This run uses the ASAP7 PDK with modified .lib files. The gates' delay, capacitance and power values were changed, so the results differ from those of the original ASAP7. The other PDK files (.lef, .gds, wire RC) are unchanged.

[src/rtl/cpu_pkg.sv]
// rtl/cpu_pkg.sv - shared opcode, field and fetch-state definitions for the 16-bit CPU
//
// Purpose: single source for instruction field positions, opcode constants
// and the fetch FSM state encoding used by the fetch stage.
// Ports: none (package).
package cpu_pkg;

  // Opcodes the fetch stage or its neighbours care about
  localparam logic [3:0] OP_JMP  = 4'b0111;
  localparam logic [3:0] OP_BEQ  = 4'b1101;
  localparam logic [3:0] OP_BNE  = 4'b1110;
  localparam logic [3:0] OP_HALT = 4'b1111;

  // Instruction field bit positions
  localparam int OP_MSB = 15;
  localparam int OP_LSB = 12;
  localparam int JT_MSB = 11;  // jump target is instr[JT_MSB:0]
  localparam int BR_MSB = 7;   // branch offset is instr[BR_MSB:0], signed

  typedef enum logic [1:0] {
    ST_REQ   = 2'd0,
    ST_ISSUE = 2'd1,
    ST_HALT  = 2'd2
  } fetch_state_t;

endpackage

[src/rtl/fetch_pc_next.sv]
// rtl/fetch_pc_next.sv - combinational next-PC select for the fetch stage
//
// Purpose: picks jump target, branch target or sequential PC.
// Ports:
//   pc      in  PC_W : address of the instruction being issued
//   instr   in  16   : instruction being issued
//   jump    in  1    : take jump target (wins over branch)
//   branch  in  1    : take pc + 1 + sign-extended offset
//   pc_next out PC_W : selected next fetch address (modulo 2^PC_W)
module fetch_pc_next
  import cpu_pkg::*;
#(
  parameter int PC_W = 12
) (
  input  logic [PC_W-1:0] pc,
  input  logic [15:0]     instr,
  input  logic            jump,
  input  logic            branch,
  output logic [PC_W-1:0] pc_next
);

  logic [PC_W-1:0] w_seq;
  logic [PC_W-1:0] w_jmp_tgt;
  logic [PC_W-1:0] w_br_off;
  logic [PC_W-1:0] w_br_tgt;
  logic            w_unused;

  // Opcode bits are decoded elsewhere; only target/offset fields matter here
  assign w_unused = &{1'b0, instr[OP_MSB:OP_LSB]};

  // Casts give zero-extension/truncation for the jump target and
  // sign-extension for the branch offset; sums wrap at PC_W bits.
  assign w_seq     = pc + PC_W'(1);
  assign w_jmp_tgt = PC_W'(instr[JT_MSB:0]);
  assign w_br_off  = PC_W'($signed(instr[BR_MSB:0]));
  assign w_br_tgt  = w_seq + w_br_off;

  always_comb begin
    pc_next = w_seq;
    if (jump) begin
      pc_next = w_jmp_tgt;
    end else if (branch) begin
      pc_next = w_br_tgt;
    end
  end

endmodule

[src/rtl/fetch_unit.sv]
// rtl/fetch_unit.sv - instruction fetch stage: PC, IR and request/ack FSM
//
// Purpose: fetches one instruction per imem handshake, holds it in the
// instruction register while issued to ctrlunit, then steps the PC using
// ctrlunit's jump/branch decision.
// Ports:
//   clk, rst          in  : clock, synchronous active-high reset
//   imem_req/addr     out : fetch request and word address (= pc)
//   imem_ack/data     in  : memory response
//   stall             in  : hold the issued instruction
//   jump, branch      in  : redirect decisions from ctrlunit
//   OP, instr         out : opcode and instruction register
//   pc                out : address of instr
//   instr_valid       out : instr/OP are live
//   halted            out : HALT was issued
module fetch_unit
  import cpu_pkg::*;
#(
  parameter int PC_W    = 12,
  parameter int INSTR_W = 16
) (
  input  logic               clk,
  input  logic               rst,
  output logic               imem_req,
  output logic [PC_W-1:0]    imem_addr,
  input  logic               imem_ack,
  input  logic [INSTR_W-1:0] imem_data,
  input  logic               stall,
  input  logic               jump,
  input  logic               branch,
  output logic [3:0]         OP,
  output logic [INSTR_W-1:0] instr,
  output logic [PC_W-1:0]    pc,
  output logic               instr_valid,
  output logic               halted
);

  fetch_state_t       r_state;
  logic [PC_W-1:0]    r_pc;
  logic [INSTR_W-1:0] r_instr;
  logic               r_req;
  logic               r_valid;
  logic               r_halted;

  logic [PC_W-1:0]    w_pc_next;
  logic [3:0]         w_op;

  assign w_op = r_instr[OP_MSB:OP_LSB];

  fetch_pc_next #(
    .PC_W (PC_W)
  ) u_pc_next (
    .pc      (r_pc),
    .instr   (r_instr),
    .jump    (jump),
    .branch  (branch),
    .pc_next (w_pc_next)
  );

  always_ff @(posedge clk) begin
    if (rst) begin
      r_state  <= ST_REQ;
      r_pc     <= '0;
      r_instr  <= '0;
      r_req    <= 1'b0;
      r_valid  <= 1'b0;
      r_halted <= 1'b0;
    end else begin
      case (r_state)
        ST_REQ: begin
          // First REQ cycle after reset has req low; any ack then is stray
          if (!r_req) begin
            r_req <= 1'b1;
          end else if (imem_ack) begin
            r_instr <= imem_data;
            r_req   <= 1'b0;
            r_valid <= 1'b1;
            r_state <= ST_ISSUE;
          end
        end
        ST_ISSUE: begin
          if (!stall) begin
            r_valid <= 1'b0;
            if (w_op == OP_HALT) begin
              r_halted <= 1'b1;
              r_state  <= ST_HALT;
            end else begin
              // Raise req together with the new PC so a redirect is fetched
              // on the very next cycle without a dead REQ cycle.
              r_pc    <= w_pc_next;
              r_req   <= 1'b1;
              r_state <= ST_REQ;
            end
          end
        end
        ST_HALT: begin
          r_req   <= 1'b0;
          r_valid <= 1'b0;
        end
        default: begin
          r_state <= ST_REQ;
          r_req   <= 1'b0;
          r_valid <= 1'b0;
        end
      endcase
    end
  end

  assign imem_req    = r_req;
  assign imem_addr   = r_pc;
  assign OP          = w_op;
  assign instr       = r_instr;
  assign pc          = r_pc;
  assign instr_valid = r_valid;
  assign halted      = r_halted;

endmodule

[config.mk]
export PLATFORM = asap7
export DESIGN_NAME = fetch_unit
export DESIGN_NICKNAME = d
export VERILOG_FILES = /design/src/rtl/cpu_pkg.sv /design/src/rtl/fetch_pc_next.sv /design/src/rtl/fetch_unit.sv
export SDC_FILE = /design/constraint.sdc
export NUM_CORES = 1
export LEC_CHECK = 0
export BC_NLDM_LIB_FILES = /design/modified/asap7sc7p5t_AO_RVT_FF_nldm_211120.lib /design/modified/asap7sc7p5t_INVBUF_RVT_FF_nldm_220122.lib /design/modified/asap7sc7p5t_OA_RVT_FF_nldm_211120.lib /design/modified/asap7sc7p5t_SIMPLE_RVT_FF_nldm_211120.lib /design/modified/asap7sc7p5t_SEQ_RVT_FF_nldm_220123.lib
export BUFFER_PORTS_ARGS = -buffer_cell BUFx4_ASAP7_75t_R
export CAP_MARGIN = 20
export CORE_MARGIN = 1.5
export CORE_UTILIZATION = 30
export CORNER = BC
export CTS_CLUSTER_DIAMETER = 25
export DETAILED_ROUTE_END_ITERATION = 10
export SLEW_MARGIN = 10
export SYNTH_ARGS = -nofsm -noshare
export SYNTH_HDL_FRONTEND = slang
export SYNTH_SLANG_ARGS = --single-unit
[constraint.sdc]
# times in ps, capacitances in fF
create_clock -name clk -period 500 [get_ports clk]
set_clock_uncertainty 15 [all_clocks]
set_input_delay 100 -clock clk [delete_from_list [all_inputs] [get_ports clk]]
set_output_delay 100 -clock clk [all_outputs]
set_load 2 [all_outputs]
[asap7_excerpts/config.mk]
# Some lines of asap7/config.mk
# The design's config.mk overrides what is set with ?=.
export DONT_USE_CELLS          = *x1p*_ASAP7* *xp*_ASAP7*
export DONT_USE_CELLS          += SDF* ICG*
export IO_PLACER_H             ?= M4
export IO_PLACER_V             ?= M5
export PLACE_DENSITY ?= 0.60
export MIN_ROUTING_LAYER       ?= M2
export MIN_CLK_ROUTING_LAYER   ?= M4
export MAX_ROUTING_LAYER       ?= M7
[asap7_excerpts/tech.lef]
# Some lines of asap7/lef/asap7_tech_1x_201209.lef
LAYER M1
  TYPE ROUTING ;
  DIRECTION VERTICAL ;
  PITCH 0.036 ;
  WIDTH 0.018 ;
END M1
LAYER M2
  TYPE ROUTING ;
  DIRECTION HORIZONTAL ;
  WIDTH 0.018 ;
  PITCH 0.045 0.036 ;
END M2
LAYER M3
  TYPE ROUTING ;
  DIRECTION VERTICAL ;
  PITCH 0.036 ;
  WIDTH 0.018 ;
END M3
LAYER M4
  TYPE ROUTING ;
  DIRECTION HORIZONTAL ;
  PITCH 0.048 ;
  WIDTH 0.024 ;
END M4
LAYER M5
  TYPE ROUTING ;
  DIRECTION VERTICAL ;
  PITCH 0.048 ;
  WIDTH 0.024 ;
END M5
LAYER M6
  TYPE ROUTING ;
  DIRECTION HORIZONTAL ;
  PITCH 0.064 ;
  WIDTH 0.032 ;
END M6
LAYER M7
  TYPE ROUTING ;
  DIRECTION VERTICAL ;
  PITCH 0.064 ;
  WIDTH 0.032 ;
  TYPE ROUTING ;
  DIRECTION VERTICAL ;
END M7
# Some lines of asap7/lef/asap7sc7p5t_28_R_1x_220121a.lef
SITE asap7sc7p5t
  CLASS CORE ;
  SIZE 0.054 BY 0.270 ;
END asap7sc7p5t
[asap7_excerpts/setRC.tcl]
# Some lines of asap7/setRC.tcl
# Resistance in kohm and capacitance in fF, per um of wire. Final timing uses extracted values instead.
set_layer_rc -layer M2 -resistance 4.62311E-02 -capacitance 1.84542E-01
set_layer_rc -layer M3 -resistance 3.63251E-02 -capacitance 1.53955E-01
set_layer_rc -layer M4 -resistance 2.03083E-02 -capacitance 1.89434E-01
set_layer_rc -layer M5 -resistance 1.93005E-02 -capacitance 1.71593E-01
set_layer_rc -layer M6 -resistance 1.18619E-02 -capacitance 1.76146E-01
set_layer_rc -layer M7 -resistance 1.25311E-02 -capacitance 1.47030E-01
set_wire_rc -signal -resistance 3.23151E-02 -capacitance 1.73323E-01
set_wire_rc -clock -resistance 5.13971E-02 -capacitance 1.44549E-01
[asap7_excerpts/modified/cells.lib]
/* Modified .lib (not the original ASAP7 values) */
/* An excerpt, not the whole library; the values are the modified ones that the flow read. Cells:
   for some kinds of gate, the type with the most total area after synthesis of run 1. It also
   covers part of the worst setup path after layout of run 1. Delay tables are given for some arcs
   of that path, cut to the rows and columns near its slews and loads. Where several tables fit an
   arc's edges, the slowest sets its delay; tables that set no delay on this path are left out.
   Further tables are examples, with their first few index points only. Units and nominal
   conditions, the same in each file, are given once. Other cells, attributes and tables are
   omitted. */
/* /design/modified/asap7sc7p5t_AO_RVT_FF_nldm_211120.lib (modified) */
library (asap7sc7p5t_AO_RVT_FF_nldm_211120) {
  delay_model : table_lookup;
  capacitive_load_unit (1,ff);
  leakage_power_unit : "1pW";
  time_unit : "1ps";
  voltage_unit : "1V";
  nom_voltage : 0.77;
  lu_table_template (delay_template_7x7_x1) {
    variable_1 : input_net_transition;
    variable_2 : total_output_net_capacitance;
  }
  cell (AO21x1_ASAP7_75t_R) {
    area : 0.08748;
    leakage_power () {
      value : 69.7128;
    }
    pin (Y) {
      direction : output;
      function : "(A1 * A2) + (B)";
    }
    pin (A1) {
      direction : input;
      capacitance : 0.75021;
      rise_capacitance : 0.75021;
      fall_capacitance : 0.740032;
    }
    pin (A2) {
      direction : input;
      capacitance : 0.767349;
      rise_capacitance : 0.767349;
      fall_capacitance : 0.767141;
    }
    pin (B) {
      direction : input;
      capacitance : 0.7677;
      rise_capacitance : 0.75845;
      fall_capacitance : 0.7677;
    }
  }
  cell (AO221x2_ASAP7_75t_R) {
    area : 0.16038;
    pin (Y) {
      direction : output;
      function : "(A1 * A2) + (B1 * B2) + (C)";
      timing () {
        related_pin : "C";
        timing_sense : positive_unate;
        timing_type : combinational;
        when : "(A1 * !A2 * B1 * !B2)";
        cell_fall (delay_template_7x7_x1) {
          index_1 ("10, 20, 40");
          index_2 ("1.44, 2.88");
          values ( \
            "28.6104, 31.7664", \
            "31.0252, 34.1818", \
            "35.7207, 38.944" \
          );
        }
      }
    }
    pin (A1) {
      direction : input;
      capacitance : 0.633972;
      rise_capacitance : 0.625201;
      fall_capacitance : 0.633972;
    }
    pin (A2) {
      direction : input;
      capacitance : 0.592209;
      rise_capacitance : 0.589673;
      fall_capacitance : 0.592209;
    }
    pin (B1) {
      direction : input;
      capacitance : 0.690461;
      rise_capacitance : 0.690355;
      fall_capacitance : 0.690461;
    }
    pin (B2) {
      direction : input;
      capacitance : 0.649929;
      rise_capacitance : 0.649929;
      fall_capacitance : 0.644254;
    }
    pin (C) {
      direction : input;
      capacitance : 0.646138;
      rise_capacitance : 0.637309;
      fall_capacitance : 0.646138;
    }
  }
}
/* /design/modified/asap7sc7p5t_INVBUF_RVT_FF_nldm_220122.lib (modified) */
library (asap7sc7p5t_INVBUF_RVT_FF_nldm_211120) {
  lu_table_template (delay_template_7x7_x1) {
    variable_1 : input_net_transition;
    variable_2 : total_output_net_capacitance;
  }
  cell (BUFx2_ASAP7_75t_R) {
    area : 0.0729;
    leakage_power () {
      value : 65.2339;
    }
    pin (Y) {
      direction : output;
      function : "A";
    }
    pin (A) {
      direction : input;
      capacitance : 0.646287;
      rise_capacitance : 0.646287;
      fall_capacitance : 0.645911;
    }
  }
  cell (BUFx3_ASAP7_75t_R) {
    area : 0.08748;
    pin (Y) {
      direction : output;
      function : "A";
      timing () {
        related_pin : "A";
        timing_sense : positive_unate;
        timing_type : combinational;
        cell_fall (delay_template_7x7_x1) {
          index_1 ("20, 40");
          index_2 ("2.88, 5.76");
          values ( \
            "19.775, 22.6797", \
            "24.817, 27.8506" \
          );
        }
      }
    }
    pin (A) {
      direction : input;
      capacitance : 0.776735;
      rise_capacitance : 0.77657;
      fall_capacitance : 0.776735;
    }
  }
  cell (INVx1_ASAP7_75t_R) {
    area : 0.04374;
    leakage_power () {
      value : 28.0499;
    }
    pin (Y) {
      direction : output;
      function : "!A";
      timing () {
        related_pin : "A";
        timing_sense : negative_unate;
        timing_type : combinational;
        cell_rise (delay_template_7x7_x1) {
          index_1 ("5, 10");
          index_2 ("0.72, 1.44, 2.88");
          values ( \
            "8.39134, 11.582, 17.8299", \
            "10.7793, 14.299, 20.5188" \
          );
        }
      }
    }
    pin (A) {
      direction : input;
      capacitance : 0.902505;
      rise_capacitance : 0.902455;
      fall_capacitance : 0.902505;
    }
  }
}
/* /design/modified/asap7sc7p5t_OA_RVT_FF_nldm_211120.lib (modified) */
library (asap7sc7p5t_OA_RVT_FF_nldm_211120) {
  lu_table_template (delay_template_7x7_x1) {
    variable_1 : input_net_transition;
    variable_2 : total_output_net_capacitance;
  }
  power_lut_template (power_template_7x7_x1) {
    variable_1 : input_transition_time;
    variable_2 : total_output_net_capacitance;
  }
  cell (OA211x2_ASAP7_75t_R) {
    area : 0.11664;
    leakage_power () {
      value : 70.3168;
    }
    pin (Y) {
      direction : output;
      function : "(A1 * B * C) + (A2 * B * C)";
      internal_power () {
        related_pin : "C";
        when : "(!A1 * A2 * B)";
        rise_power (power_template_7x7_x1) {
          index_1 ("5, 10, 20");
          index_2 ("1.44, 2.88, 5.76");
          values ( \
            "0.357969, 0.367327, 0.38173", \
            "0.354649, 0.363691, 0.378218", \
            "0.350529, 0.358167, 0.362622" \
          );
        }
      }
    }
    pin (A1) {
      direction : input;
      capacitance : 0.562813;
      rise_capacitance : 0.558105;
      fall_capacitance : 0.562813;
    }
    pin (A2) {
      direction : input;
      capacitance : 0.593236;
      rise_capacitance : 0.59287;
      fall_capacitance : 0.593236;
    }
    pin (B) {
      direction : input;
      capacitance : 0.454498;
      rise_capacitance : 0.454498;
      fall_capacitance : 0.447503;
    }
    pin (C) {
      direction : input;
      capacitance : 0.465151;
      rise_capacitance : 0.465151;
      fall_capacitance : 0.456708;
    }
  }
  cell (OA221x2_ASAP7_75t_R) {
    area : 0.23328;
    pin (Y) {
      direction : output;
      function : "(A1 * B1 * C) + (A1 * B2 * C) + (A2 * B1 * C) + (A2 * B2 * C)";
      timing () {
        related_pin : "A2";
        timing_sense : positive_unate;
        timing_type : combinational;
        when : "(!A1 * B1 * B2 * C)";
        cell_fall (delay_template_7x7_x1) {
          index_1 ("10, 20");
          index_2 ("1.44, 2.88, 5.76");
          values ( \
            "51.4788, 56.6617, 64.9255", \
            "56.7263, 61.8937, 70.2159" \
          );
        }
      }
    }
    pin (A1) {
      direction : input;
      capacitance : 1.00027;
      rise_capacitance : 1.00027;
      fall_capacitance : 0.991998;
    }
    pin (A2) {
      direction : input;
      capacitance : 1.06601;
      rise_capacitance : 1.06601;
      fall_capacitance : 1.0491;
    }
    pin (B1) {
      direction : input;
      capacitance : 0.980434;
      rise_capacitance : 0.980434;
      fall_capacitance : 0.973182;
    }
    pin (B2) {
      direction : input;
      capacitance : 1.04934;
      rise_capacitance : 1.04934;
      fall_capacitance : 1.03393;
    }
    pin (C) {
      direction : input;
      capacitance : 1.02502;
      rise_capacitance : 1.02334;
      fall_capacitance : 1.02502;
    }
  }
}
/* /design/modified/asap7sc7p5t_SIMPLE_RVT_FF_nldm_211120.lib (modified) */
library (asap7sc7p5t_SIMPLE_RVT_FF_nldm_250407) {
  lu_table_template (delay_template_7x7) {
    variable_1 : input_net_transition;
    variable_2 : total_output_net_capacitance;
  }
  power_lut_template (power_template_7x7) {
    variable_1 : input_transition_time;
    variable_2 : total_output_net_capacitance;
  }
  cell (AND2x2_ASAP7_75t_R) {
    area : 0.08748;
    cell_leakage_power : 99.6146;
    leakage_power () {
      value : 99.6146;
    }
    pin (Y) {
      direction : output;
      function : "(A * B)";
    }
    pin (A) {
      direction : input;
      capacitance : 0.763461;
      rise_capacitance : 0.763461;
      fall_capacitance : 0.748219;
    }
    pin (B) {
      direction : input;
      capacitance : 0.778965;
      rise_capacitance : 0.777788;
      fall_capacitance : 0.778965;
    }
  }
  cell (AND3x1_ASAP7_75t_R) {
    area : 0.08748;
    pin (Y) {
      direction : output;
      function : "(A * B * C)";
      timing () {
        related_pin : "C";
        timing_sense : positive_unate;
        timing_type : combinational;
        cell_fall (delay_template_7x7) {
          index_1 ("40, 80");
          index_2 ("0.72, 1.44");
          values ( \
            "33.015, 36.4059", \
            "42.1214, 45.7231" \
          );
        }
      }
    }
    pin (A) {
      direction : input;
      capacitance : 0.881985;
      rise_capacitance : 0.88077;
      fall_capacitance : 0.881985;
    }
    pin (B) {
      direction : input;
      capacitance : 0.826803;
      rise_capacitance : 0.826803;
      fall_capacitance : 0.811723;
    }
    pin (C) {
      direction : input;
      capacitance : 0.871313;
      rise_capacitance : 0.871313;
      fall_capacitance : 0.855195;
    }
  }
  cell (FAx1_ASAP7_75t_R) {
    area : 0.20412;
    cell_leakage_power : 97.4381;
    leakage_power () {
      value : 97.4381;
    }
    pin (CON) {
      direction : output;
      function : "(!A * !B) + (!A * !CI) + (!B * !CI)";
      timing () {
        related_pin : "A";
        timing_sense : negative_unate;
        timing_type : combinational;
        cell_rise (delay_template_7x7) {
          index_1 ("5, 10");
          index_2 ("0.72, 1.44, 2.88");
          values ( \
            "16.4339, 20.8564, 29.6042", \
            "18.0185, 22.4558, 31.2295" \
          );
        }
      }
    }
    pin (SN) {
      direction : output;
      function : "(A * B * !CI) + (A * !B * CI) + (!A * B * CI) + (!A * !B * !CI)";
    }
    pin (A) {
      direction : input;
      capacitance : 2.10458;
      rise_capacitance : 2.10458;
      fall_capacitance : 2.10264;
    }
    pin (B) {
      direction : input;
      capacitance : 2.30924;
      rise_capacitance : 2.30587;
      fall_capacitance : 2.30924;
    }
    pin (CI) {
      direction : input;
      capacitance : 1.70083;
      rise_capacitance : 1.69851;
      fall_capacitance : 1.70083;
    }
  }
  cell (NAND2x1_ASAP7_75t_R) {
    area : 0.08748;
    cell_leakage_power : 80.3251;
    leakage_power () {
      value : 80.3251;
    }
    pin (Y) {
      direction : output;
      function : "(!A) + (!B)";
      timing () {
        related_pin : "A";
        timing_sense : negative_unate;
        timing_type : combinational;
        cell_rise (delay_template_7x7) {
          index_1 ("5, 10, 20");
          index_2 ("0.72, 1.44");
          values ( \
            "11.71, 14.7334", \
            "14.1849, 17.2264", \
            "18.5644, 22.1833" \
          );
        }
      }
    }
    pin (A) {
      direction : input;
      capacitance : 1.0574;
      rise_capacitance : 1.0574;
      fall_capacitance : 1.0244;
    }
    pin (B) {
      direction : input;
      capacitance : 1.05894;
      rise_capacitance : 1.05736;
      fall_capacitance : 1.05894;
    }
  }
  cell (NOR2x1_ASAP7_75t_R) {
    area : 0.08748;
    cell_leakage_power : 34.8634;
    leakage_power () {
      value : 34.8634;
    }
    pin (Y) {
      direction : output;
      function : "(!A * !B)";
      timing () {
        related_pin : "A";
        timing_sense : negative_unate;
        timing_type : combinational;
        cell_rise (delay_template_7x7) {
          index_1 ("5, 10");
          index_2 ("0.72, 1.44, 2.88");
          values ( \
            "11.6009, 14.8308, 21.148", \
            "13.6847, 17.0176, 23.3664" \
          );
        }
      }
    }
    pin (A) {
      direction : input;
      capacitance : 1.39448;
      rise_capacitance : 1.34752;
      fall_capacitance : 1.39448;
    }
    pin (B) {
      direction : input;
      capacitance : 1.41336;
      rise_capacitance : 1.41336;
      fall_capacitance : 1.41085;
    }
  }
  cell (OR3x1_ASAP7_75t_R) {
    area : 0.08748;
    cell_leakage_power : 65.526;
    leakage_power () {
      value : 65.526;
    }
    pin (Y) {
      direction : output;
      function : "(A) + (B) + (C)";
    }
    pin (A) {
      direction : input;
      capacitance : 0.77136;
      rise_capacitance : 0.77136;
      fall_capacitance : 0.769911;
    }
    pin (B) {
      direction : input;
      capacitance : 0.723561;
      rise_capacitance : 0.709723;
      fall_capacitance : 0.723561;
    }
    pin (C) {
      direction : input;
      capacitance : 0.762596;
      rise_capacitance : 0.747132;
      fall_capacitance : 0.762596;
    }
  }
  cell (OR5x1_ASAP7_75t_R) {
    area : 0.11664;
    pin (Y) {
      direction : output;
      function : "(A) + (B) + (C) + (D) + (E)";
      timing () {
        related_pin : "B";
        timing_sense : positive_unate;
        timing_type : combinational;
        cell_fall (delay_template_7x7) {
          index_1 ("10, 20");
          index_2 ("1.44, 2.88");
          values ( \
            "61.5867, 71.5854", \
            "65.6081, 75.5793" \
          );
        }
      }
    }
    pin (A) {
      direction : input;
      capacitance : 0.669461;
      rise_capacitance : 0.669461;
      fall_capacitance : 0.667214;
    }
    pin (B) {
      direction : input;
      capacitance : 0.616524;
      rise_capacitance : 0.603079;
      fall_capacitance : 0.616524;
    }
    pin (C) {
      direction : input;
      capacitance : 0.614159;
      rise_capacitance : 0.600062;
      fall_capacitance : 0.614159;
    }
    pin (D) {
      direction : input;
      capacitance : 0.614638;
      rise_capacitance : 0.599446;
      fall_capacitance : 0.614638;
    }
    pin (E) {
      direction : input;
      capacitance : 0.662746;
      rise_capacitance : 0.646586;
      fall_capacitance : 0.662746;
    }
  }
  cell (XNOR2x2_ASAP7_75t_R) {
    area : 0.16038;
    cell_leakage_power : 131.21;
    leakage_power () {
      value : 131.21;
    }
    pin (Y) {
      direction : output;
      function : "(A * B) + (!A * !B)";
      timing () {
        related_pin : "A";
        timing_sense : non_unate;
        timing_type : combinational;
        cell_rise (delay_template_7x7) {
          index_1 ("5, 10");
          index_2 ("1.44, 2.88, 5.76");
          values ( \
            "29.8588, 33.1239, 38.9858", \
            "31.5226, 34.7954, 40.6515" \
          );
        }
      }
      internal_power () {
        related_pin : "B";
        rise_power (power_template_7x7) {
          index_1 ("5, 10, 20");
          index_2 ("1.44, 2.88, 5.76");
          values ( \
            "2.21658, 2.25156, 2.28125", \
            "2.1954, 2.22829, 2.2598", \
            "2.18257, 2.21611, 2.24791" \
          );
        }
      }
    }
    pin (A) {
      direction : input;
      capacitance : 1.27704;
      rise_capacitance : 1.26948;
      fall_capacitance : 1.27704;
    }
    pin (B) {
      direction : input;
      capacitance : 1.19692;
      rise_capacitance : 1.19692;
      fall_capacitance : 1.0835;
    }
  }
}
/* /design/modified/asap7sc7p5t_SEQ_RVT_FF_nldm_220123.lib (modified) */
library (asap7sc7p5t_SEQ_RVT_FF_nldm_220123) {
  lu_table_template (delay_template_7x7) {
    variable_1 : input_net_transition;
    variable_2 : total_output_net_capacitance;
  }
  power_lut_template (passive_power_template_7x1) {
    variable_1 : input_transition_time;
  }
  cell (DFFHQNx1_ASAP7_75t_R) {
    area : 0.2916;
    leakage_power () {
      value : 194.4;
    }
    pin (QN) {
      direction : output;
      function : "IQN";
      timing () {
        related_pin : "CLK";
        timing_sense : non_unate;
        timing_type : rising_edge;
        cell_fall (delay_template_7x7) {
          index_1 ("20, 40");
          index_2 ("1.44, 2.88");
          values ( \
            "61.2506, 70.0815", \
            "67.2501, 76.0789" \
          );
        }
      }
    }
    pin (CLK) {
      direction : input;
      capacitance : 0.584651;
      rise_capacitance : 0.579543;
      fall_capacitance : 0.584651;
      internal_power () {
        when : "(!D * !QN)";
        fall_power (passive_power_template_7x1) {
          index_1 ("5, 10");
          values ( \
            "0.751836, 0.745767" \
          );
        }
      }
    }
    pin (D) {
      direction : input;
      capacitance : 0.695912;
      rise_capacitance : 0.695912;
      fall_capacitance : 0.693567;
    }
    ff (IQN,IQNN) {
      clocked_on : "CLK";
      next_state : "!D";
    }
  }
}
Results with the modified .lib:
The excerpt's cells in the synthesized netlist of run 1
Cells by type: DFFHQNx1 (number 33, total area 9.623 µm²); OA211x2 (number 28, total area 3.266 µm²); XNOR2x2 (number 15, total area 2.406 µm²); NAND2x1 (number 25, total area 2.187 µm²); BUFx2 (number 29, total area 2.114 µm²); INVx1 (number 41, total area 1.793 µm²); OR3x1 (number 16, total area 1.400 µm²); AO21x1 (number 13, total area 1.137 µm²); AND2x2 (number 12, total area 1.050 µm²); AND3x1 (number 12, total area 1.050 µm²); NOR2x1 (number 8, total area 0.700 µm²); OA221x2 (number 3, total area 0.700 µm²); OR5x1 (number 5, total area 0.583 µm²); BUFx3 (number 3, total area 0.262 µm²); FAx1 (number 1, total area 0.204 µm²); AO221x2 (number 1, total area 0.160 µm²); types not in the excerpt (28) (number 93, total area 11.854 µm²); total (number 338, total area 40.489 µm²).

Cell delays on the worst setup path of the routed design of run 1
Extracted parasitics: loads include the wires, and delays are computed at the effective capacitance, not at the whole load.

Kind: register to register. Clock arrival at the launching flip-flop: 46.0 ps.

Arc by arc: DFFHQNx1 (pins CLK to QN, transitions rise to fall, wire delay to the input 0.0 ps, input transition 20.4 ps, output load 1.90 fF, cell delay 64.2 ps, arrival at the output 110.1 ps); BUFx3 (pins A to Y, transitions fall to fall, wire delay to the input 0.1 ps, input transition 30.8 ps, output load 5.03 fF, cell delay 24.5 ps, arrival at the output 134.8 ps); AND4x1 (pins A to Y, transitions fall to fall, wire delay to the input 0.5 ps, input transition 13.8 ps, output load 1.55 fF, cell delay 25.0 ps, arrival at the output 160.2 ps); OR2x2 (pins A to Y, transitions fall to fall, wire delay to the input 0.1 ps, input transition 17.8 ps, output load 1.67 fF, cell delay 38.7 ps, arrival at the output 199.0 ps); OR5x1 (pins E to Y, transitions fall to fall, wire delay to the input 0.1 ps, input transition 16.8 ps, output load 2.87 fF, cell delay 80.6 ps, arrival at the output 279.7 ps); AND3x1 (pins C to Y, transitions fall to fall, wire delay to the input 0.3 ps, input transition 44.6 ps, output load 1.13 fF, cell delay 36.0 ps, arrival at the output 316.0 ps); OA221x2 (pins A2 to Y, transitions fall to fall, wire delay to the input 0.1 ps, input transition 14.7 ps, output load 1.75 fF, cell delay 55.0 ps, arrival at the output 371.0 ps); OR5x1 (pins B to Y, transitions fall to fall, wire delay to the input 0.2 ps, input transition 20.0 ps, output load 1.69 fF, cell delay 67.2 ps, arrival at the output 438.5 ps); OA211x2 (pins B to Y, transitions fall to fall, wire delay to the input 0.2 ps, input transition 33.7 ps, output load 0.73 fF, cell delay 61.9 ps, arrival at the output 500.6 ps); AO221x2 (pins C to Y, transitions fall to fall, wire delay to the input 0.1 ps, input transition 17.1 ps, output load 0.80 fF, cell delay 28.9 ps, arrival at the output 529.6 ps).

Data arrival time: 529.7 ps. Required time: 531.9 ps. Setup slack: 2.2 ps.

Results with the modified .lib:
==> results of run 1 <==
repair_timing:
item | 4_1_cts | 5_1_grt
endpoints found under the setup margin | 1 | 5
setup buffers | 0 | 3
pin swaps | 1 | 11
gates resized for setup | 0 | 2
gates cloned | 0 | 0
cell type report:
class	instances	share of cell area, %
multi-input cells	222	49.2
clock buffers	6	1.85
well taps	84	4.77
inverters	43	3.75
flip-flops and latches	33	18.8
repair buffers	112	21.4
clock inverters	2	0.312
flip-flops by register name, indices dropped and copies added (netlist names):
name / flops
imem_req: 1
halted: 1
instr_valid: 1
imem_addr: 12
r_state: 2
instr: 16
layer usage:
layer | vias up | GRT usage (%) | share of wire [%]
M5 | 0 | 1.10 | 2.5
M2 | 1785 | 12.8 | 41
M1 | 1320 | - | -
M3 | 185 | 10.7 | 46
M6 | 0 | 0 | 0
M7 | - | 0 | 0
M4 | 33 | 2.50 | 9.7
worst max-delay path by stage:
stage                              startpoint                         end  slack [ps]  depth (start not counted)
floorplan           imem_addr[3]$_SDFFE_PP0P_  imem_addr[11]$_SDFFE_PP0P_         -31                          9
global placement    imem_addr[0]$_SDFFE_PP0P_  imem_addr[11]$_SDFFE_PP0P_         0.9                          9
detailed placement  imem_addr[0]$_SDFFE_PP0P_  imem_addr[11]$_SDFFE_PP0P_        -0.8                          9
CTS                 imem_addr[1]$_SDFFE_PP0P_   imem_addr[6]$_SDFFE_PP0P_         0.3                         10
global route        imem_addr[2]$_SDFFE_PP0P_  imem_addr[11]$_SDFFE_PP0P_          -7                          9
finish              imem_addr[0]$_SDFFE_PP0P_  imem_addr[11]$_SDFFE_PP0P_           2                          9
power by group through the flow:
stage / Clock, W / Combinational (W) / Sequential (W)
floorplan: 0 / 0.0000654 / 0.000118
global placement: 0 / 0.0000845 / 0.000120
detailed placement: 0 / 0.0000848 / 0.000120
CTS: 0.0000966 / 0.0000851 / 0.000116
global route: 0.0000995 / 0.0000892 / 0.000116
finish: 0.0000959 / 0.0000856 / 0.000116
cells by family (layout without fill, tap and decap cells):
kind of cell | count (synthesis) | count (layout) | synth area share [%]
AOI/OAI and AO/OA | 95 | 95 | 28.3
buffers and inverters | 83 | 163 | 14.0
DFF | 33 | 33 | 23.8
xor gates and xnor gates | 19 | 19 | 7.53
adders and majority gates | 2 | 2 | 0.828
and+or+nand+nor | 106 | 106 | 25.5
through the flow:
| step | TNS [ps] | worst slack, ps | util [%] | cells | area, um2 |
|---|---|---|---|---|---|
| final | 0 | 2.23 | 39.2 | 502 | 51.3 |
| after global routing | -7.79 | -7.32 | 39.2 | 502 | 51.3 |
| after CTS | 0 | 0.307 | 38.9 | 499 | 51.0 |
| after detailed placement | -0.813 | -0.813 | 38.0 | 491 | 49.8 |
| after global placement | 0 | 0.899 | 38.0 | 491 | 49.8 |
| after floorplan | -31.1 | -31.1 | - | 338 | 40.5 |
worst register-to-register path: stages, from the launching register on:
cell      delay, ps
DFFHQNx1         64
BUFx3            25
AND4x1           25
OR2x2            39
OR5x1            81
AND3x1           36
OA221x2          55
OR5x1            67
OA211x2          62
AO221x2          29
cells in the final DEF (no fill, tap or decap), types with 3 or more instances in the layout:
cell      count
INVx2         3
NAND2x1      25
OA211x2      28
BUFx4        73
BUFx6f        3
OR2x2         7
XNOR2x2      15
OR4x1         6
OA21x2       18
XOR2x2        4
DFFHQNx1     32
INVx1        40
OR3x1        16
OR5x1         5
OAI22x1       4
AND3x1       12
AND2x2       11
NOR2x1        8
BUFx3        41
OAI21x1       9
OA221x2       3
AO221x1       3
AO21x1       13
AND4x1        4
AOI21x1       6
AO22x1        3
==> Implementation_results.wiki, run 1 <==
{| class="wikitable"
! Metric !! Value
|-
| CP peak stage delay || 81 ps
|-
| CP Launch Type || flop
|-
| Number of core rows || 42
|-
| Startpoint of the worst register-to-register path || imem_addr[0]$_SDFFE_PP0P_
|-
| Final total power || 0.000297 W
|-
| Hold-critical path depth || 1
|-
| Total internal power || 0.000209 W
|-
| Max IR drop VDD || 0.00190 V
|-
| Reported net switching power || 0.0000887 W
|-
| Combinational power share || 28.8%
|-
| Post-Synthesis Cell Area || 40.5 um2
|-
| P&R area growth vs syn || 26.8%
|-
| Startpoint-to-endpoint class of the critical path || reg -> reg
|-
| Register Area || 9.64 um2
|-
| Bufs on Longest Clock Path || 2
|-
| Minimum clock period || 498 ps
|-
| Status || finished, final reports clean
|-
| Hold path startpoint || halted$_SDFFE_PP0P_
|-
| Avg Inst Size Synth || 0.120 um2
|-
| Weighted congestion at the end of routability-driven global placement || 0.546
|-
| Total number of clock tree sinks || 33
|-
| Via count of the first global-routing pass || 3,132
|-
| Floorplan die area || 214 um2
|-
| Cell accounting for the most synthesized area || DFFHQNx1
|-
| Critical Path Sink Type || flop
|-
| R2R depth || 9
|-
| Worst Max-Slew Pin Slew || 115 ps
|-
| Max FO, Critical Path || 4
|-
| Clock latency at the later pin of the worst-skew pair || 46 ps
|-
| Share of cells above drive strength 1 || 53.6%
|-
| Number of nets still failing antenna checks after routing || 0
|-
| Diodes inserted || 0
|-
| Post-detail-place hpwl || 776 um
|-
| Starting utilization of the core area || 30.9%
|-
| Area share of the largest cell type after synthesis || 23.8%
|-
| Buffers plus inverters on the worst setup path || 1
|-
| Part of the total power dissipated in sequential elements || 39.0%
|-
| Top cells by area, synth || DFFHQNx1 (24%), OA211x2 (8.1%), XNOR2x2 (5.9%)
|-
| Ratio of final minimum period to clock period || 99.6%
|-
| Synth cell types || 44
|-
| Boundary pin count || 69
|-
| Count of final setup violators || 0
|-
| Number of buffers added on ports || 68
|-
| Worst rel slew slack || 64.0%
|-
| Drc violations || 0
|-
| DR WL/cell || 1.94 um
|-
| Clock tree root driver cell || BUFx4
|-
| Number of vias per cell || 6.62
|-
| Max-cap violation count || 0
|-
| Total track usage || 5.57%
|-
| Clock tree from TritonCTS || built
|-
| Library cell with the highest instance count after synthesis || INVx1
|-
| Core area || 131 um2
|-
| Clock-pin slew reported for the worst setup and hold paths after clock tree synthesis || 20 ps
|-
| Lkg Pwr || 33.9 nW
|-
| FILL cells || 640
|-
| Hold endpoint || halted$_SDFFE_PP0P_
|-
| Commonest cells in the synthesized netlist || INVx1 (41), DFFHQNx1 (33), BUFx2 (29), OA211x2 (28), NAND2x1 (25)
|-
| Cell chain of the critical path || BUFx3, AND4x1, OR2x2, OR5x1, AND3x1, OA221x2, OR5x1, OA211x2, AO221x2
|-
| Hold Path Class || reg -> reg
|-
| Post-cts hold buffer count || 0
|-
| Initial drt markers || 72
|-
| P per Cell Area || 5790 nW/um2
|-
| Net switching fraction of the power || 29.8%
|-
| Post-Synthesis Cells || 338
|-
| Ys Warns || 1
|-
| Sequential element share of the synthesized area || 23.8%
|-
| Width of the die || 14.6 um
|-
| Remaining global-route overflow || 0
|-
| Total iterations of the first detailed-routing run || 4
|-
| H-tree Lvls || 2
|-
| Wire length of the first global-routing pass || 1.55 mm
|-
| Sum of M3 wire segment lengths after detailed routing || 450 um
|-
| Top delay family on crit path || simple AND/OR/NAND/NOR gates
|-
| Via count of the routed design || 3,323
|-
| Nets in the synthesized netlist || 361
|-
| Largest net degree at the start of global routing || 20
|-
| Wire length on M4 || 94 um
|-
| Required arrival time at the worst endpoint || 532 ps
|-
| Worst path arrival time || 530 ps
|-
| Post-synth top flop || DFFHQNx1
|-
| Max stage delay cell, worst path || OR5x1
|-
| Cell occurring most often along the worst timing path || OR5x1
|-
| Die height || 14.6 um
|-
| Fraction of power consumed by the clock network || 32.3%
|-
| Final Hold Violating Endpoints || 0
|-
| Number of synthesized register bits || 33
|-
| Hold slack final || 41.9 ps
|-
| DRT M2 WL || 403 um
|-
| Register-to-Register Setup Slack || 2 ps
|-
| Number of buffers created by CTS || 5
|-
| Setup repair after global routing missed its margin || true
|-
| End of the worst register-to-register path || imem_addr[11]$_SDFFE_PP0P_
|-
| Number of nets in the layout || 440
|-
| Final-report max-slew violation count || 0
|-
| Total length of routed wires || 972 um
|-
| Area taken by multi-input logic gates || 25.3 um2
|-
| Fraction of synthesis flops using an asynchronous set or reset pin || 0%
|-
| Achievable frequency || 2.01 GHz
|}
Note: power is estimated with default switching activity, not from simulation.
==> run 2: changes to the inputs <==
- ABC_AREA: not set -> 1
- CORE_UTILIZATION: 30 -> 51
- PLACE_DENSITY: not set -> 0.79
Results with the modified .lib:
==> run 2 against run 1 <==
  * Register-to-register slack gained 36 ps
  * Combinational power shrank 1%
  * Area after synthesis grew 2.1%
  * Critical path depth is the same
  * Routed wire length shrank 8.8%
  * Fmax grew 7.8%
  * Design area shrank 5.1%
  * Count of clock-buffer cells in the layout grew 1
  * Worst hold slack gained 6.2 ps
  * Sequential share of layout area grew 0.97 points
  * Critical path type unchanged
==> Implementation_results.wiki, run 2 <==
{| class="wikitable"
! Metric !! Value
|-
| Status || finished, final reports clean
|-
| Total length of routed wires || 886 um
|-
| Share of the synthesized netlist area taken by xor and xnor gates || 5.08%
|-
| Clock latency at the later pin of the worst-skew pair || 42 ps
|-
| Total track usage || 7.48%
|-
| Floorplan die area || 144 um2
|-
| Worst Max-Slew Pin Slew || 181 ps
|-
| Combinational family with the most area after synthesis || compound AO/OA/AOI/OAI gates
|-
| Via count of the routed design || 3,094
|-
| Startpoint-to-endpoint class of the critical path || reg -> reg
|-
| Setup Fix Bufs, Post-CTS || 0
|-
| Basic-gate share of the synthesized area counting and, or, nand and nor cells || 22.8%
|-
| Post-detail-place hpwl || 739 um
|-
| Commonest non-fill, non-tap cells in the layout || BUFx4 (68), INVx1 (51), OA21x2 (43)
|-
| Area share of the largest cell type after synthesis || 23.3%
|-
| Total number of clock tree sinks || 33
|-
| Fraction of synthesis flops using an asynchronous set or reset pin || 0%
|-
| Bufs on Longest Clock Path || 2
|-
| Hold Path Class || reg -> reg
|-
| Diodes inserted || 0
|-
| Flip-flop count of the largest register after layout || 16
|-
| Largest net degree at the start of global routing || 22
|-
| Fin Setup TNS || 0 ps
|-
| Wire length of the first global-routing pass || 1.44 mm
|-
| Drc violations || 0
|-
| Share of cells above drive strength 1 || 43.7%
|-
| Max-cap violation count || 0
|-
| Number of vias per cell || 6.80
|-
| CP Launch Type || flop
|-
| Weighted congestion at the end of routability-driven global placement || 0.558
|-
| Clock tree root driver cell || BUFx2
|-
| Initial drt markers || 78
|-
| P&R area growth vs syn || 17.9%
|-
| Compound-gate portion of the synthesized area || 35.7%
|-
| Number of nets still failing antenna checks after routing || 0
|-
| Boundary pin count || 69
|-
| Max IR drop VDD || 0.00144 V
|-
| Die height || 12.0 um
|-
| Number of buffers added on ports || 68
|-
| Number of nets in the layout || 414
|-
| Clock tree from TritonCTS || built
|-
| Number of gates resized after CTS || 0
|-
| Ratio of final minimum period to clock period || 92.3%
|-
| Number of buffers created by CTS || 5
|-
| Number of synthesized register bits || 33
|-
| Remaining global-route overflow || 0
|-
| Avg Inst Size Synth || 0.122 um2
|-
| Sequential element share of the synthesized area || 23.3%
|-
| Top cells by area, synth || DFFHQNx1 (23%), OA21x2 (11%), AOI21x1 (7.6%)
|-
| Cell accounting for the most synthesized area || DFFHQNx1
|-
| Core area || 77.4 um2
|-
| Via count of the first global-routing pass || 2,858
|-
| Utilization after layout || 62.9%
|-
| Max FO, Critical Path || 6
|-
| H-tree Lvls || 2
|-
| Count of final setup violators || 0
|-
| Leading cell type in the layout, fill and taps excluded || BUFx4
|-
| Ys Warns || 1
|-
| Number of core rows || 32
|-
| Setup repair after global routing missed its margin || false
|-
| Total iterations of the first detailed-routing run || 3
|-
| Lkg Pwr || 29.9 nW
|-
| DR WL/cell || 1.95 um
|-
| Final-report max-slew violation count || 0
|-
| Achievable frequency || 2.17 GHz
|-
| Worst rel slew slack || 43.4%
|-
| Minimum clock period || 462 ps
|-
| Post-Synthesis Cells || 339
|-
| Required arrival time at the worst endpoint || 513 ps
|-
| Starting utilization of the core area || 53.4%
|-
| Width of the die || 12.0 um
|-
| Nets in the synthesized netlist || 362
|-
| Post-Synthesis Cell Area || 41.3 um2
|-
| Synth cell types || 36
|-
| Clock-pin slew reported for the worst setup and hold paths after clock tree synthesis || 27 ps
|-
| Worst path arrival time || 475 ps
|-
| Critical Path Sink Type || flop
|-
| Commonest cells in the synthesized netlist || INVx1 (51), OA21x2 (43), DFFHQNx1 (33), AO21x1 (27), AOI21x1 (27)
|-
| Adder and majority gate portion of the synthesized area || 0.811%
|-
| Final total power || 0.000254 W
|-
| P per Cell Area || 5220 nW/um2
|-
| Post-cts hold buffer count || 0
|-
| Library cell with the highest instance count after synthesis || INVx1
|-
| Final Hold Violating Endpoints || 0
|-
| Post-synth top flop || DFFHQNx1
|}
-- run 2: changes by cell type after synthesis, sizes merged, moves of 8 or more --
cell,before,now
OA211,28,2
OA21,18,43
AOI21,6,27
OR3,17,0
AO21,13,27
NAND3,2,16
INV,43,56
BUF,40,30
XNOR2,15,5
OAI21,9,0
AO31,0,8
OR2,8,0
-- run 2: power by group --
| group | internal [W] | switching (W) |
|---|---|---|
| sequential | 0.000109 | 0.00000393 |
| combinational | 0.0000448 | 0.0000399 |
| clock | 0.0000198 | 0.0000363 |
| total | 0.000174 | 0.0000801 |
-- run 2: critical path: stages, from the launching register on --
cell and delay [ps]:
DFFHQNx1 92, NOR3x1 87, NAND3x1 61, NAND3x1 34, NAND2x1 37, NOR2x1 35, AO21x1 27, XNOR2x1 25
AO21x1 23, AOI21x1 10
-- run 2: kinds of logic after synthesis --
logic type / after synthesis
compound gates: 125
fa+ha+maj: 2
simple gates: 80
xor+xnor: 13
flops: 33
buf+inv: 86
-- run 2: per-stage QoR --
step / instance area, um2 / hold WS [ps] / instances / setup slack [ps]
CTS: 48.7 / 48.2 / 455 / 37.8
global route: 48.7 / 50.7 / 455 / 23.1
detailed placement: 48.2 / 45.8 / 448 / 41.1
floorplan: 41.3 / 43.8 / 339 / 56.3
finish: 48.7 / 48.1 / 455 / 38.3
global placement: 48.2 / 46.2 / 448 / 45.6
-- run 2: path summary, 6_finish.rpt --
kind                                  start                        end  slack [ps]  cells after the start
setup / recovery  imem_addr[2]$_SDFFE_PP0P_  imem_addr[9]$_SDFFE_PP0P_          38                      9
hold / removal     instr_valid$_SDFFE_PP0P_   instr_valid$_SDFFE_PP0P_          48                      1
setup reg to reg  imem_addr[2]$_SDFFE_PP0P_  imem_addr[9]$_SDFFE_PP0P_          38                      9
hold reg to reg    instr_valid$_SDFFE_PP0P_   instr_valid$_SDFFE_PP0P_          48                      1
-- run 2: routing by layer --
layer / global-route usage [%] / share of wire, % / vias up / routed length [um]
M5: 2.11 / 3.8 / 0 / 34
M6: 0 / 0 / 0 / 0
M4: 2.97 / 11 / 43 / 95
M1: - / - / 1211 / -
M3: 14.6 / 48 / 174 / 421
M2: 16.7 / 38 / 1666 / 335
M7: 0 / 0 / - / 0
-- run 2: final cells by class --
cell class                 count  area [um2]
inverter                      56        2.54
tap                           64        1.87
sequential                    33        9.62
fill                         444        28.7
timing repair buffer          75        7.55
clock buffer                   7       0.554
multi-input combinational    220        26.6
==> run 3: changes to the inputs <==
- CELL_PAD_IN_SITES_DETAIL_PLACEMENT: not set -> 0
- CELL_PAD_IN_SITES_GLOBAL_PLACEMENT: not set -> 1
- CORE_UTILIZATION: 51 -> 39
- CTS_CLUSTER_SIZE: not set -> 16
- PLACE_DENSITY: 0.79 -> not set
- PLACE_DENSITY_LB_ADDON: not set -> 0.1
Results with the modified .lib:
==> run 3 against run 2 <==
  * Combinational power decreased by 0.5%
  * Routed wire length increased by 7.2%
  * Largest power group unchanged
  * Global-route usage decreased by 0.79 points
  * Sequential cell count unchanged
  * Utilization decreased by 14 points
  * Count of clock-buffer cells in the layout unchanged
  * Power increased by 10%
  * Non-clock buffer count increased by 3
  * Via count decreased by 4.2%
  * Critical path depth increased by 3
==> Implementation_results.wiki, run 3 (synthesis gave the netlist of run 2 again) <==
{| class="wikitable"
! Metric !! Value
|-
| Critical Path Sink Type || flop
|-
| P per Cell Area || 5640 nW/um2
|-
| M4 track demand over resource || 3.15%
|-
| Total number of clock tree sinks || 33
|-
| Setup repair after global routing missed its margin || false
|-
| H-tree Lvls || 2
|-
| M2 routing resource usage after global routing || 16.2%
|-
| Max-cap violation count || 0
|-
| Bufs on Longest Clock Path || 2
|-
| Register-to-Register Setup Slack || 57 ps
|-
| Area of placed instances || 48.7 um2
|-
| Clock latency at the later pin of the worst-skew pair || 43 ps
|-
| Max stage delay cell, worst path || DFFHQNx1
|-
| Sum of M3 wire segment lengths after detailed routing || 413 um
|-
| Lkg Pwr || 30.4 nW
|-
| R2R depth || 12
|-
| Max IR drop VDD || 0.00168 V
|-
| Clock tree root driver cell || BUFx2
|-
| Area taken by multi-input logic gates || 26.6 um2
|-
| Number of vias per cell || 6.34
|-
| Status || finished, final reports clean
|-
| Die height || 13.3 um
|-
| Hold path startpoint || instr_valid$_SDFFE_PP0P_
|-
| Worst rel slew slack || 47.0%
|-
| Wire length on M4 || 88 um
|-
| Boundary pin count || 69
|-
| Number of core rows || 37
|-
| Number of buffers created by CTS || 5
|-
| Wire length of the first global-routing pass || 1.52 mm
|-
| Worst Max-Slew Pin Slew || 169 ps
|-
| Max FO, Critical Path || 5
|-
| Final design instance area without fill || 49.7 um2
|-
| Ratio of final minimum period to clock period || 88.7%
|-
| Post-detail-place hpwl || 786 um
|-
| End of the worst register-to-register path || imem_addr[8]$_SDFFE_PP0P_
|-
| Final-report max-slew violation count || 0
|-
| M3 global-route usage || 11.7%
|-
| Post-placement worst setup slack || 57.3 ps
|-
| Number of nets still failing antenna checks after routing || 0
|-
| Total length of routed wires || 950 um
|-
| Fin Setup TNS || 0 ps
|-
| Largest net degree at the start of global routing || 20
|-
| Starting utilization of the core area || 40.3%
|-
| Start point of the critical path || imem_addr[3]$_SDFFE_PP0P_
|-
| Total track usage || 6.69%
|-
| Weighted congestion at the end of routability-driven global placement || 0.561
|-
| Hold Path Class || reg -> reg
|-
| DRT M2 WL || 411 um
|-
| Initial drt markers || 38
|-
| Hold-critical path depth || 1
|-
| Worst path arrival time || 458 ps
|-
| Final Hold Violating Endpoints || 0
|-
| CP peak stage delay || 83 ps
|-
| P&R area growth vs syn || 20.1%
|-
| Post-cts hold buffer count || 0
|-
| Setup Fix Bufs, Post-CTS || 0
|-
| Leading cell type in the layout, fill and taps excluded || BUFx4
|-
| Global-route layer with the greatest usage || M2
|-
| Share of cells above drive strength 1 || 44.2%
|-
| Register Area || 9.62 um2
|-
| CP Launch Type || flop
|-
| Crit path setup slack, layout || 56.6 ps
|-
| DR WL/cell || 2.03 um
|-
| Achievable frequency || 2.26 GHz
|-
| Minimum clock period || 443 ps
|-
| Clock tree from TritonCTS || built
|-
| Startpoint-to-endpoint class of the critical path || reg -> reg
|-
| Via count of the first global-routing pass || 2,821
|-
| Number of gates resized after CTS || 0
|-
| Number of buffers added on ports || 68
|-
| Hold endpoint || instr_valid$_SDFFE_PP0P_
|-
| Width of the die || 13.3 um
|-
| Via count of the routed design || 2,965
|-
| Number of nets in the layout || 417
|-
| Count of final setup violators || 0
|-
| Required arrival time at the worst endpoint || 514 ps
|-
| Core area || 102 um2
|-
| Floorplan die area || 177 um2
|-
| Diodes inserted || 0
|-
| Commonest non-fill, non-tap cells in the layout || BUFx4 (68), INVx1 (51), OA21x2 (43)
|-
| FILL cells || 556
|-
| Drc violations || 0
|-
| Clock-pin slew reported for the worst setup and hold paths after clock tree synthesis || 28 ps
|-
| Flip-flop count of the largest register after layout || 16
|-
| Remaining global-route overflow || 0
|-
| Total iterations of the first detailed-routing run || 3
|-
| Startpoint of the worst register-to-register path || imem_addr[3]$_SDFFE_PP0P_
|-
| Cell chain of the critical path || NOR2x2, NAND2x2, INVx2, NAND2x2, NAND3x2, AND2x2, NAND2x1, INVx2, AO21x1, XOR2x2, AO21x1, AOI21x1
|}
[run 3: cell types whose count changed in the layout (fill, tap and decap cells not counted)]
cell / change
BUFx3: +3
BUFx2: -1
BUFx24: +1
[run 3: worst max-delay path by stage]
stage                                       endpoint  slack (ps)
after floorplan           imem_addr[11]$_SDFFE_PP0P_          56
after global placement     imem_addr[8]$_SDFFE_PP0P_          62
after detailed placement   imem_addr[8]$_SDFFE_PP0P_          57
after CTS                  imem_addr[8]$_SDFFE_PP0P_          56
after global routing       imem_addr[8]$_SDFFE_PP0P_          41
final                      imem_addr[8]$_SDFFE_PP0P_          57
[run 3: cell type report]
cell class / instances / area share (%)
inverters: 56 / 5.11
clock buffers: 7 / 1.85
flip-flops and latches: 33 / 19.4
multi-input cells: 220 / 53.6
well taps: 74 / 4.35
repair buffers: 78 / 15.7
[run 3: where the power goes]
part           switching [W]  leakage [nW]  internal (W)
Sequential        0.00000397          6.96      0.000110
Clock              0.0000396         0.571     0.0000426
Combinational      0.0000400          22.9     0.0000444
[run 3: worst max-delay path, delay by kind of cell (launching register included)]
kind / cells / cell delay, ps
and+or+nand+nor: 6 / 211
DFF: 1 / 83
AOI/OAI and AO/OA: 3 / 50
buffers and inverters: 2 / 42
xor gates and xnor gates: 1 / 28
[run 3: stage by stage]
stage          utilization [%]  total power, W  hold slack [ps]  cells
6_report                  48.4        0.000280             48.3    468
5_1_grt                   48.4        0.000289             51.0    468
4_1_cts                   48.4        0.000283             49.9    468
3_5_place_dp              47.6        0.000202             47.1    461
3_3_place_gp              47.6        0.000203             46.5    461
2_1_floorplan                -        0.000182             43.8    339
[run 3: routing by layer]
metal | vias to the layer above | share of wire, %
M7 | - | 0
M6 | 0 | 0
M5 | 0 | 3.8
M4 | 41 | 9.3
M3 | 136 | 43
M2 | 1571 | 43
M1 | 1217 | -
